### config.mk
export PLATFORM = asap7
export DESIGN_NAME = stopwatch_ctrl
export DESIGN_NICKNAME = d
export VERILOG_FILES = /design/src/rtl/stopwatch_ctrl.sv
export SDC_FILE = /design/constraint.sdc
export NUM_CORES = 1
export LEC_CHECK = 0
export CAP_MARGIN = 30
export CORE_ASPECT_RATIO = 0.8
export CORE_MARGIN = 1
export CORE_UTILIZATION = 55
export CORNER = TC
export DETAILED_ROUTE_END_ITERATION = 10
export DONT_BUFFER_PORTS = 1
export PLACE_DENSITY = 0.79
export SLEW_MARGIN = 20
export SYNTH_ARGS = -nofsm -noshare
export SYNTH_HDL_FRONTEND = slang
export SYNTH_SLANG_ARGS = --single-unit
### constraint.sdc
# times in ps, capacitances in fF
create_clock -name clk -period 1220 [get_ports clk]
set_input_delay 122 -clock clk [delete_from_list [all_inputs] [get_ports clk]]
set_output_delay 122 -clock clk [all_outputs]
set_load 1 [all_outputs]
### src/rtl/stopwatch_ctrl.sv
`default_nettype none
// +----------------------------------------------------------------------------+
// | Module      : stopwatch_ctrl                                               |
// | Description : Button conditioning (sync + debounce + press detect), 0.1 s  |
// |               tick prescaler and mode FSM driving the decade counter's     |
// |               enable, synchronous clear and display freeze.                |
// | Revision    : 1.0 - initial release                                        |
// +----------------------------------------------------------------------------+
module stopwatch_ctrl #(
  parameter int DEBOUNCE_CYCLES = 250000,
  parameter int TICK_DIV        = 5000000
) (
  input  logic       clk,
  input  logic       rst,
  input  logic [4:0] btn_n,
  output logic       tick,
  output logic       clr,
  output logic       freeze,
  output logic       active,
  output logic [2:0] state
);

  // Counter widths; a single-cycle debounce still needs a 1-bit counter.
  localparam int DW = (DEBOUNCE_CYCLES > 1) ? $clog2(DEBOUNCE_CYCLES) : 1;
  localparam int PW = $clog2(TICK_DIV);

  localparam logic [DW-1:0] c_deb_last  = DW'(DEBOUNCE_CYCLES - 1);
  localparam logic [PW-1:0] c_tick_last = PW'(TICK_DIV - 1);

  // Button bit positions within btn_n.
  localparam int c_iniciar = 0;
  localparam int c_reset   = 1;
  localparam int c_contar  = 2;
  localparam int c_pausar  = 3;
  localparam int c_parar   = 4;

  typedef enum logic [2:0] {
    S_OFF  = 3'd0,
    S_IDLE = 3'd1,
    S_RUN  = 3'd2,
    S_LAP  = 3'd3
  } state_e;

  logic [4:0] sync1_q;
  logic [4:0] sync2_q;
  logic [4:0] w_press;
  logic [4:0] w_win;
  logic       w_counting;
  logic       w_leave;

  state_e        state_q;
  logic          clr_q;
  logic          freeze_q;
  logic          active_q;
  logic          tick_q;
  logic [PW-1:0] presc_q;

  // Two-stage synchronizer; idles at 1 so a released button reads as released.
  always_ff @(posedge clk or posedge rst) begin
    if (rst) begin
      sync1_q <= '1;
      sync2_q <= '1;
    end else begin
      sync1_q <= btn_n;
      sync2_q <= sync1_q;
    end
  end

  genvar gi;
  generate
    for (gi = 0; gi < 5; gi++) begin : g_btn
      logic [DW-1:0] cnt_q;
      logic          level_q;
      logic          press_q;

      // Accept a new level only after DEBOUNCE_CYCLES consecutive differing
      // samples; flag a one-cycle press on an accepted 1->0 change.
      always_ff @(posedge clk or posedge rst) begin
        if (rst) begin
          cnt_q   <= '0;
          level_q <= 1'b1;
          press_q <= 1'b0;
        end else begin
          press_q <= 1'b0;
          if (sync2_q[gi] == level_q) begin
            cnt_q <= '0;
          end else if (cnt_q == c_deb_last) begin
            cnt_q   <= '0;
            level_q <= sync2_q[gi];
            press_q <= ~sync2_q[gi];
          end else begin
            cnt_q <= cnt_q + 1'b1;
          end
        end
      end

      assign w_press[gi] = press_q;
    end
  endgenerate

  // Fixed priority arbitration: parar > reset > pausar > contar > iniciar.
  always_comb begin
    w_win = '0;
    if (w_press[c_parar]) begin
      w_win[c_parar] = 1'b1;
    end else if (w_press[c_reset]) begin
      w_win[c_reset] = 1'b1;
    end else if (w_press[c_pausar]) begin
      w_win[c_pausar] = 1'b1;
    end else if (w_press[c_contar]) begin
      w_win[c_contar] = 1'b1;
    end else if (w_press[c_iniciar]) begin
      w_win[c_iniciar] = 1'b1;
    end
  end

  // In RUN/LAP only reset and parar leave the counting states.
  assign w_counting = (state_q == S_RUN) || (state_q == S_LAP);
  assign w_leave    = w_win[c_reset] || w_win[c_parar];

  // Mode FSM; every output is registered alongside the state.
  always_ff @(posedge clk or posedge rst) begin
    if (rst) begin
      state_q  <= S_OFF;
      clr_q    <= 1'b0;
      freeze_q <= 1'b0;
      active_q <= 1'b0;
    end else begin
      clr_q <= 1'b0;
      case (state_q)
        S_OFF: begin
          if (w_win[c_iniciar]) begin
            state_q  <= S_IDLE;
            active_q <= 1'b1;
          end
        end
        S_IDLE: begin
          if (w_win[c_contar]) begin
            state_q <= S_RUN;
          end else if (w_win[c_reset]) begin
            clr_q <= 1'b1;
          end else if (w_win[c_parar]) begin
            state_q  <= S_OFF;
            active_q <= 1'b0;
          end
        end
        S_RUN: begin
          if (w_win[c_pausar]) begin
            state_q  <= S_LAP;
            freeze_q <= 1'b1;
          end else if (w_win[c_reset]) begin
            state_q <= S_IDLE;
            clr_q   <= 1'b1;
          end else if (w_win[c_parar]) begin
            // Counter value is kept on stop; no clear here.
            state_q  <= S_OFF;
            active_q <= 1'b0;
          end
        end
        S_LAP: begin
          if (w_win[c_contar]) begin
            state_q  <= S_RUN;
            freeze_q <= 1'b0;
          end else if (w_win[c_reset]) begin
            state_q  <= S_IDLE;
            clr_q    <= 1'b1;
            freeze_q <= 1'b0;
          end else if (w_win[c_parar]) begin
            state_q  <= S_OFF;
            freeze_q <= 1'b0;
            active_q <= 1'b0;
          end
        end
        default: begin
          state_q  <= S_OFF;
          freeze_q <= 1'b0;
          active_q <= 1'b0;
        end
      endcase
    end
  end

  // Tick prescaler: free-runs through RUN<->LAP, cleared on any exit to
  // IDLE/OFF so a clear never coincides with a tick.
  always_ff @(posedge clk or posedge rst) begin
    if (rst) begin
      presc_q <= '0;
      tick_q  <= 1'b0;
    end else if (w_counting && !w_leave) begin
      if (presc_q == c_tick_last) begin
        presc_q <= '0;
        tick_q  <= 1'b1;
      end else begin
        presc_q <= presc_q + 1'b1;
        tick_q  <= 1'b0;
      end
    end else begin
      presc_q <= '0;
      tick_q  <= 1'b0;
    end
  end

  assign tick   = tick_q;
  assign clr    = clr_q;
  assign freeze = freeze_q;
  assign active = active_q;
  assign state  = state_q;

endmodule
`default_nettype wire

==> results of run 1 <==
[sequential cells by signal, indices dropped and copies added, names as in the netlist, 2 cells and up]
register and count:
g_btn.cnt_q 90, g_btn.level_q 5, g_btn.press_q 5, presc_q 23, state 2, sync1_q 5
sync2_q 5
[routing by layer]
layer	global-route usage [%]	vias to the layer above	routed length (um)	part of all wire [%]
M1	-	2614	-	-
M2	21.9	3987	694	41
M3	15.8	411	829	49
M4	2.38	33	149	8.8
M5	1.61	0	25	1.5
M6	0	0	0	0
M7	0	-	0	0
[cells in the final DEF (no fill, tap or decap), types with 2 or more instances in the layout]
master / instances
INVx1: 82
NOR3x1: 13
NOR2x1: 18
OR3x1: 54
AND4x1: 25
AND5x1: 9
AND4x2: 5
TIEHIx1: 139
BUFx8: 4
OA211x2: 11
OA21x2: 9
INVx3: 3
OA31x2: 4
XNOR2x2: 6
INVx4: 3
NAND2x1: 42
AOI21x1: 9
OR5x1: 18
AO31x2: 13
AOI211x1: 2
AND3x1: 66
OR4x1: 38
XOR2x2: 16
OAI21x1: 36
DFFASRHQNx1: 139
BUFx10: 19
AND2x2: 23
AO21x1: 9
OR4x2: 3
OR2x2: 22
[worst paths after layout]
check	endpoint	slack [ps]	cells past startpoint
min in group asynchronous	g_btn[0].cnt_q[17]	51	1
max in group asynchronous	sync2_q[2]	936	2
max reg2reg	g_btn[1].cnt_q[12]	912	4
max	state[1]	911	1
min	sync1_q[3]	19	0
min reg2reg	sync2_q[2]	44	1
[metrics by stage]
stage                     hold WS [ps]  power (mW)  std cells  util [%]  cell area [um2]
after floorplan                   46.6      0.0928        847         -              114
after global placement            46.9      0.0937        908      58.7              114
after detailed placement          47.4      0.0938        908      58.7              114
after CTS                         18.9       0.229        940      61.5              119
after global routing              14.5       0.234        940      61.5              119
final                             19.4       0.228        940      61.5              119
[power by group through the flow]
stage	combinational [mW]	clock, mW	sequential (mW)
after floorplan	0.0101	0	0.0826
after global placement	0.0108	0	0.0828
after detailed placement	0.0109	0	0.0828
after CTS	0.0110	0.137	0.0810
after global routing	0.0119	0.141	0.0811
final	0.0111	0.136	0.0810
[kinds of logic (layout without fill, tap and decap cells)]
kind of cell | after synthesis | in the layout | share of synthesized area [%]
compound gates | 93 | 93 | 11.6
xor+xnor | 22 | 22 | 3.28
buf+inv | 115 | 116 | 5.81
flops | 139 | 139 | 49.0
other cells | 2 | 140 | 0.0813
simple gates | 338 | 338 | 30.2
[cell usage after synthesis (22+ instances only)]
cell	count
OAI21x1	36
OR2x2	22
AND3x1	66
AND2x2	23
NAND2x1	42
OR4x1	38
OR3x1	54
BUFx2	24
INVx1	83
AND4x1	25
DFFASRHQNx1	139
[cell type report]
type	count	area [um2]	share of cell area (%)
tie	140	6.12	5.14
clock buffer	25	4.75	3.99
inverter	83	3.67	3.08
tap	92	2.68	2.25
clock inverter	7	0.612	0.514
sequential	139	52.7	44.2
multi-input combinational	453	48.6	40.7
timing repair buffer	1	0.0875	0.0734
==> metrics.md, run 1 <==
| Metric | Value |
|---|---|
| P_leak | approximately 77 nW |
| Wire per inst | between 1.5 and 2 um |
| Tcrit/Tclk final | between 20% and 30% |
| DPL Wire Length | approximately 1200 um |
| Net Sw Frac | between 20% and 30% |
| DIE AREA | ~260 um2 |
| # clock sinks | roughly 140 |
| Crit path capture type | output port |
| Max-Cap Viols | 0 |
| CP Launch Point | state[1] |
| Post-synth top area share | ~49% |
| CP max-delay cell | DFFASRHQNx1 |
| Post_cts resized | 0 |
| Core area | approximately 190 um2 |
| Synthesized cell area | approximately 110 um2 |
| CTS tree | built |
| Gate count after technology mapping | 709 |
| Crit start category | flip-flop |
| Int Power | 164 uW |
| CP arrival | roughly 190 ps |
| CTS Buf Count | 17 |
| Area leader, netlist | DFFASRHQNx1 |
| Fraction of layout cells with a size suffix above 1 | between 10% and 20% |
| Peak supply drop | approximately 1.4 mV |
| DR DRC count | 0 |
| Initial cell density of the core | between 50% and 60% |
| Async S/R FF share, synth | between 90% and 100% |
| RD Place Congestion | about 0.55 |
| Vias/cell | ~7.5 |
| Synth area leaders | DFFASRHQNx1 49%, AND3x1 5.4%, OR3x1 4.4% |
| Slew @ Worst Pin | about 200 ps |
| Worst path cell trace | INVx1 |
| Hold buffers post-CTS | 0 |
| Die height | roughly 15 um |
| RSZ-0062 raised after global routing | no |
| Synth Flop Type | DFFASRHQNx1 |
| Hold Path Class | in2reg |
| Synth warnings | 1 |
| Reg clk slew, reported paths | approximately 16 ps |
| Critical Path RT | roughly 1100 ps |
| Slew headroom | 36.5% |
| Worst-case clock buffer depth | 2 |
| Crit path buffers/inverters | 1 |
| Final Critical Period | between 300 and 400 ps |
| Sequential share of power | 35.6% |
| Largest incremental delay on the critical path | around 82 ps |
| GRT overflow | 0 |
| Synth Register Bits | ~140 |
| Clock power frac | between 50% and 60% |
| CP top delay family | flip-flops |
| R2R Path Start | g_btn[1].cnt_q[0] |
| Finish-stage setup viols | 0 |
| Clock Latency Late Sink | ~87 ps |
| Avg Inst Size Synth | approximately 0.15 um2 |
| Sequential share of the synthesized area | 49.0% |
| Netlist cell types | 32 |
| Crit Path Max Fanout | 6 |
| # H-tree levels | 4 |
| Cell Pwr Density | about 1900 nW/um2 |
| Via Count | around 7,000 |
| Place WS | between 800 and 900 ps |
| Pin count of the biggest net entering global routing | 79 |
| Setup Buffers After CTS | 0 |
| Hold Vio Cnt, Final | 0 |
| Critical path type | reg2out |
| Part of the power in combinational logic | ~4.9% |
| Number of global-route vias before repair | about 6,200 |
| Final Net Count | ~840 |
| Net Switching | 64.2 uW |
| CTS Root Cell | BUFx4 |
| Final WS setup | between 900 and 1000 ps |
| I/O pin count | 14 |
| DRT iter0 DRCs | 269 |
| Antenna Cells | 0 |
| Max Freq | roughly 3.2 GHz |
| Antenna viol nets, final | 0 |
| Slew Viols, Final | 0 |
| Status | complete, no violations |
| First-pass GRT wire length | ~2900 um |
| Fin Clk Skew | 9.63 ps |
| Pre-antenna DRT Iters | 4 |
| Final wirelength | between 1500 and 2000 um |
| Tot GR Track Use | roughly 8.4% |
| Area grow syn2layout | 10.8% |
| Final setup TNS | 0 ps |
| Min-delay src | btn_n[3] |
| Buffers on Ports | 0 |
| Row Count | 46 |
| Die X | 17.6 um |
| Filler cells | a little over 900 |
No activity file was read; power rests on OpenSTA's default activity.
==> run 2, diff against run 1 <==
--- a/config.mk
+++ b/config.mk
@@ -5,6 +5,7 @@
 export SDC_FILE = /design/constraint.sdc
 export NUM_CORES = 1
 export LEC_CHECK = 0
+export ABC_AREA = 1
 export CAP_MARGIN = 30
 export CORE_ASPECT_RATIO = 0.8
 export CORE_MARGIN = 1
==> constraint.sdc (replaced) <==
# times in ps, capacitances in fF
create_clock -name clk -period 300 [get_ports clk]
set_input_delay 30 -clock clk [delete_from_list [all_inputs] [get_ports clk]]
set_output_delay 30 -clock clk [all_outputs]
set_load 1 [all_outputs]
==> run 2 against run 1 <==
Effect of this change:
- largest power group unchanged
- critical path type is now reg2reg
- clock power grew to 4.0 times the previous value
- non-clock buffer count grew 43
- critical path depth increased by 6
- utilization rose by 3.0 points
==> metrics.md, run 2 <==
| Metric | Value |
|---|---|
| Placed inst area | 130 um2 (was 114 um2) |
| Post_cts resized | 0 (unchanged) |
| Worst-case clock buffer depth | 2 (unchanged) |
| First-pass GRT wire length | 3220 um (was 2870 um) |
| Pre-antenna DRT Iters | 4 (unchanged) |
| Antenna Cells | 0 (unchanged) |
| Synth Flop Type | DFFASRHQNx1 (unchanged) |
| Final Net Count | 1,088 (was 842) |
| Critical path type | reg2reg (was reg2out) |
| Synth warnings | 1 (unchanged) |
| Vias/cell | 6.43 (was 7.49) |
| Placed cells | 1,128 (was 908) |
| Final Critical Period | 269 ps |
| CTS Root Cell | BUFx4 (unchanged) |
| Die X | 18.5 um (was 17.6 um) |
| Netlist cell types | 31 (was 32) |
| GRT overflow | 0 (unchanged) |
| Cell Pwr Density | 6740 nW/um2 (was 1910 nW/um2) |
| Synth area leaders | DFFASRHQNx1 44%, NOR2x1 11%, NAND2x1 8.9% (was DFFASRHQNx1 49%, AND3x1 5.4%, OR3x1 4.4%) |
| Slew @ Worst Pin | 202 ps (was 203 ps) |
| CTS tree | built (unchanged) |
| Slew headroom | 37.0% (was 36.5%) |
| Final wirelength | 1880 um (was 1700 um) |
| DIE AREA | 283 um2 (was 256 um2) |
| Initial cell density of the core | 56.4% (was 55.5%) |
| DR DRC count | 0 (unchanged) |
| Setup Buffers After CTS | 0 (unchanged) |
| Avg Inst Size Synth | 0.136 um2 (was 0.152 um2) |
| P_leak | 89.3 nW (was 77.4 nW) |
| Final Instance Area | 138 um2 (was 119 um2) |
| Non-Filler Instances | 1,190 (was 940) |
| Top flop regs | g_btn.cnt_q: 90 flops, presc_q: 23 flops (unchanged) |
| Via Count | 7,654 (was 7,045) |
| Synthesized cell area | 120 um2 (was 108 um2) |
| Row Count | 48 (was 46) |
| Status | complete, no violations (unchanged) |
| DRT iter0 DRCs | 143 (was 269) |
| Pin count of the biggest net entering global routing | 44 (was 79) |
| CTS Buf Count | 17 (unchanged) |
| Largest Register | g_btn.cnt_q (unchanged) |
| Max-Cap Viols | 0 (unchanged) |
| Commonest cells after routing, fill and taps aside | 153 x NOR2x1, 139 x DFFASRHQNx1, 139 x TIEHIx1 (was 139 x DFFASRHQNx1, 139 x TIEHIx1, 82 x INVx1) |
| Peak supply drop | 5.26 mV (was 1.42 mV) |
| Die height | 15.2 um (was 14.5 um) |
| Crit path capture type | flip-flop (was output port) |
| Sequential share of the synthesized area | 43.7% (was 49.0%) |
| Buffers on Ports | 0 (unchanged) |
| Max reg flops | 90 (unchanged) |
| RSZ-0062 raised after global routing | no (unchanged) |
| Fraction of layout cells with a size suffix above 1 | 17.0% (was 17.3%) |
| Clock Latency Late Sink | 85 ps (was 87 ps) |
| Core area | 213 um2 (was 194 um2) |
| Crit Path Max Fanout | 8 (was 6) |
| CP arrival | 329 ps (was 187 ps) |
| Slew Viols, Final | 0 (unchanged) |
| Tcrit/Tclk final | between 80% and 90% |
| I/O pin count | 14 (unchanged) |
| Top cells by count, synth | 153 x NOR2x1, 139 x DFFASRHQNx1, 133 x INVx1 (was 139 x DFFASRHQNx1, 83 x INVx1, 66 x AND3x1) |
| Fin Clk Skew | 6.26 ps (was 9.63 ps) |
| Async S/R FF share, synth | 100% (unchanged) |
| Count leader, synth | NOR2x1 (was DFFASRHQNx1) |
| Reg clk slew, reported paths | 18 ps (was 16 ps) |
| Area leader, netlist | DFFASRHQNx1 (unchanged) |
| Tot GR Track Use | 8.59% (was 8.43%) |
| Gate count after technology mapping | 884 (was 709) |
| Hold Path Class | in2async (was in2reg) |
| # H-tree levels | 4 (unchanged) |
| Final setup TNS | 0 ps (unchanged) |
| Area grow syn2layout | 14.3% (was 10.8%) |
| Worst Reg-to-Reg Cells | 7 (was 4) |
| Max Freq | between 3 and 4 GHz |
| Hold Vio Cnt, Final | 0 (unchanged) |
| Wire per inst | 1.58 um (was 1.81 um) |
| Finish-stage setup viols | 0 (unchanged) |
| # clock sinks | 139 (unchanged) |
| Most common cell after layout, fill and taps aside | NOR2x1 |
| Number of global-route vias before repair | 6,984 (was 6,174) |
| Setup slack, reg-to-reg | 31 ps (was 912 ps) |
| Post-synth top area share | 43.7% (was 49.0%) |
| Critical Path RT | 360 ps (was 1098 ps) |
| Crit start category | flip-flop (unchanged) |
| RD Place Congestion | 0.567 (was 0.553) |
| Synth Register Bits | 139 (unchanged) |
| DPL Wire Length | 1390 um (was 1180 um) |
| Antenna viol nets, final | 0 (unchanged) |
-- run 2: logic make-up after synthesis --
group / share of synthesized area [%]
other cells: 0.0726
flops: 43.7
simple gates: 37.8
compound gates: 10.8
buf+inv: 5.45
xor+xnor: 2.13
-- run 2: timing repair --
action / CTS / global route
hold buffers: 30 / 0
hold endpoints to repair: 61 / 0
endpoints found under the setup margin: 0 / 0
-- run 2: area by class of cell --
| class | count | area [um2] |
|---|---|---|
| Fill cell | 1129 | 75.8 |
| Clock buffer | 21 | 4.16 |
| Sequential cell | 139 | 52.7 |
| Clock inverter | 11 | 1.01 |
| Tie cell | 140 | 6.12 |
| Inverter | 140 | 6.28 |
| Timing Repair Buffer | 44 | 3.47 |
| Tap cell | 96 | 2.80 |
| Multi-Input combinational cell | 599 | 61.1 |
-- run 2: final timing paths --
check,startpoint,end
min in group clk,btn_n[3],sync1_q[3]
max in group asynchronous,rst,sync1_q[1]
max,g_btn[1].cnt_q[8],g_btn[1].cnt_q[15]
min reg2reg,sync1_q[2],sync2_q[2]
min,rst,g_btn[1].cnt_q[4]
max reg2reg,g_btn[1].cnt_q[8],g_btn[1].cnt_q[15]
-- run 2: power by group --
part	leakage, nW	switching [mW]	internal [mW]	total [mW]
registers	20.1	0.00682	0.320	0.326
clock network	7.39	0.234	0.304	0.538
logic	61.8	0.0457	0.0179	0.0636
-- run 2: worst max-delay path, stage by stage (launching register included) --
cell,delay (ps)
DFFASRHQNx1,73
INVx1,25
NOR2x1,17
NAND3x1,22
INVx1,14
NAND2x1,22
OAI21x1,43
AOI21x1,26
-- run 2: routing by layer --
| layer | up-vias | track usage, % | routed length (um) |
|---|---|---|---|
| M7 | - | 0 | 0 |
| M6 | 0 | 0 | 0 |
| M5 | 0 | 1.57 | 21 |
| M4 | 31 | 2.47 | 139 |
| M3 | 312 | 16.2 | 900 |
| M2 | 4288 | 22.0 | 820 |
| M1 | 3023 | - | - |
-- run 2: metrics by stage --
stage	hold WS (ps)	utilization, %	setup slack (ps)	power (mW)
after floorplan	19.6	-	52.2	0.381
after detailed placement	19.7	61.0	36.4	0.390
final	9.77	64.5	31.0	0.928
after CTS	6.25	64.5	35.3	0.934
after global placement	19.7	61.0	38.1	0.390
after global routing	8.38	64.5	22.0	0.958
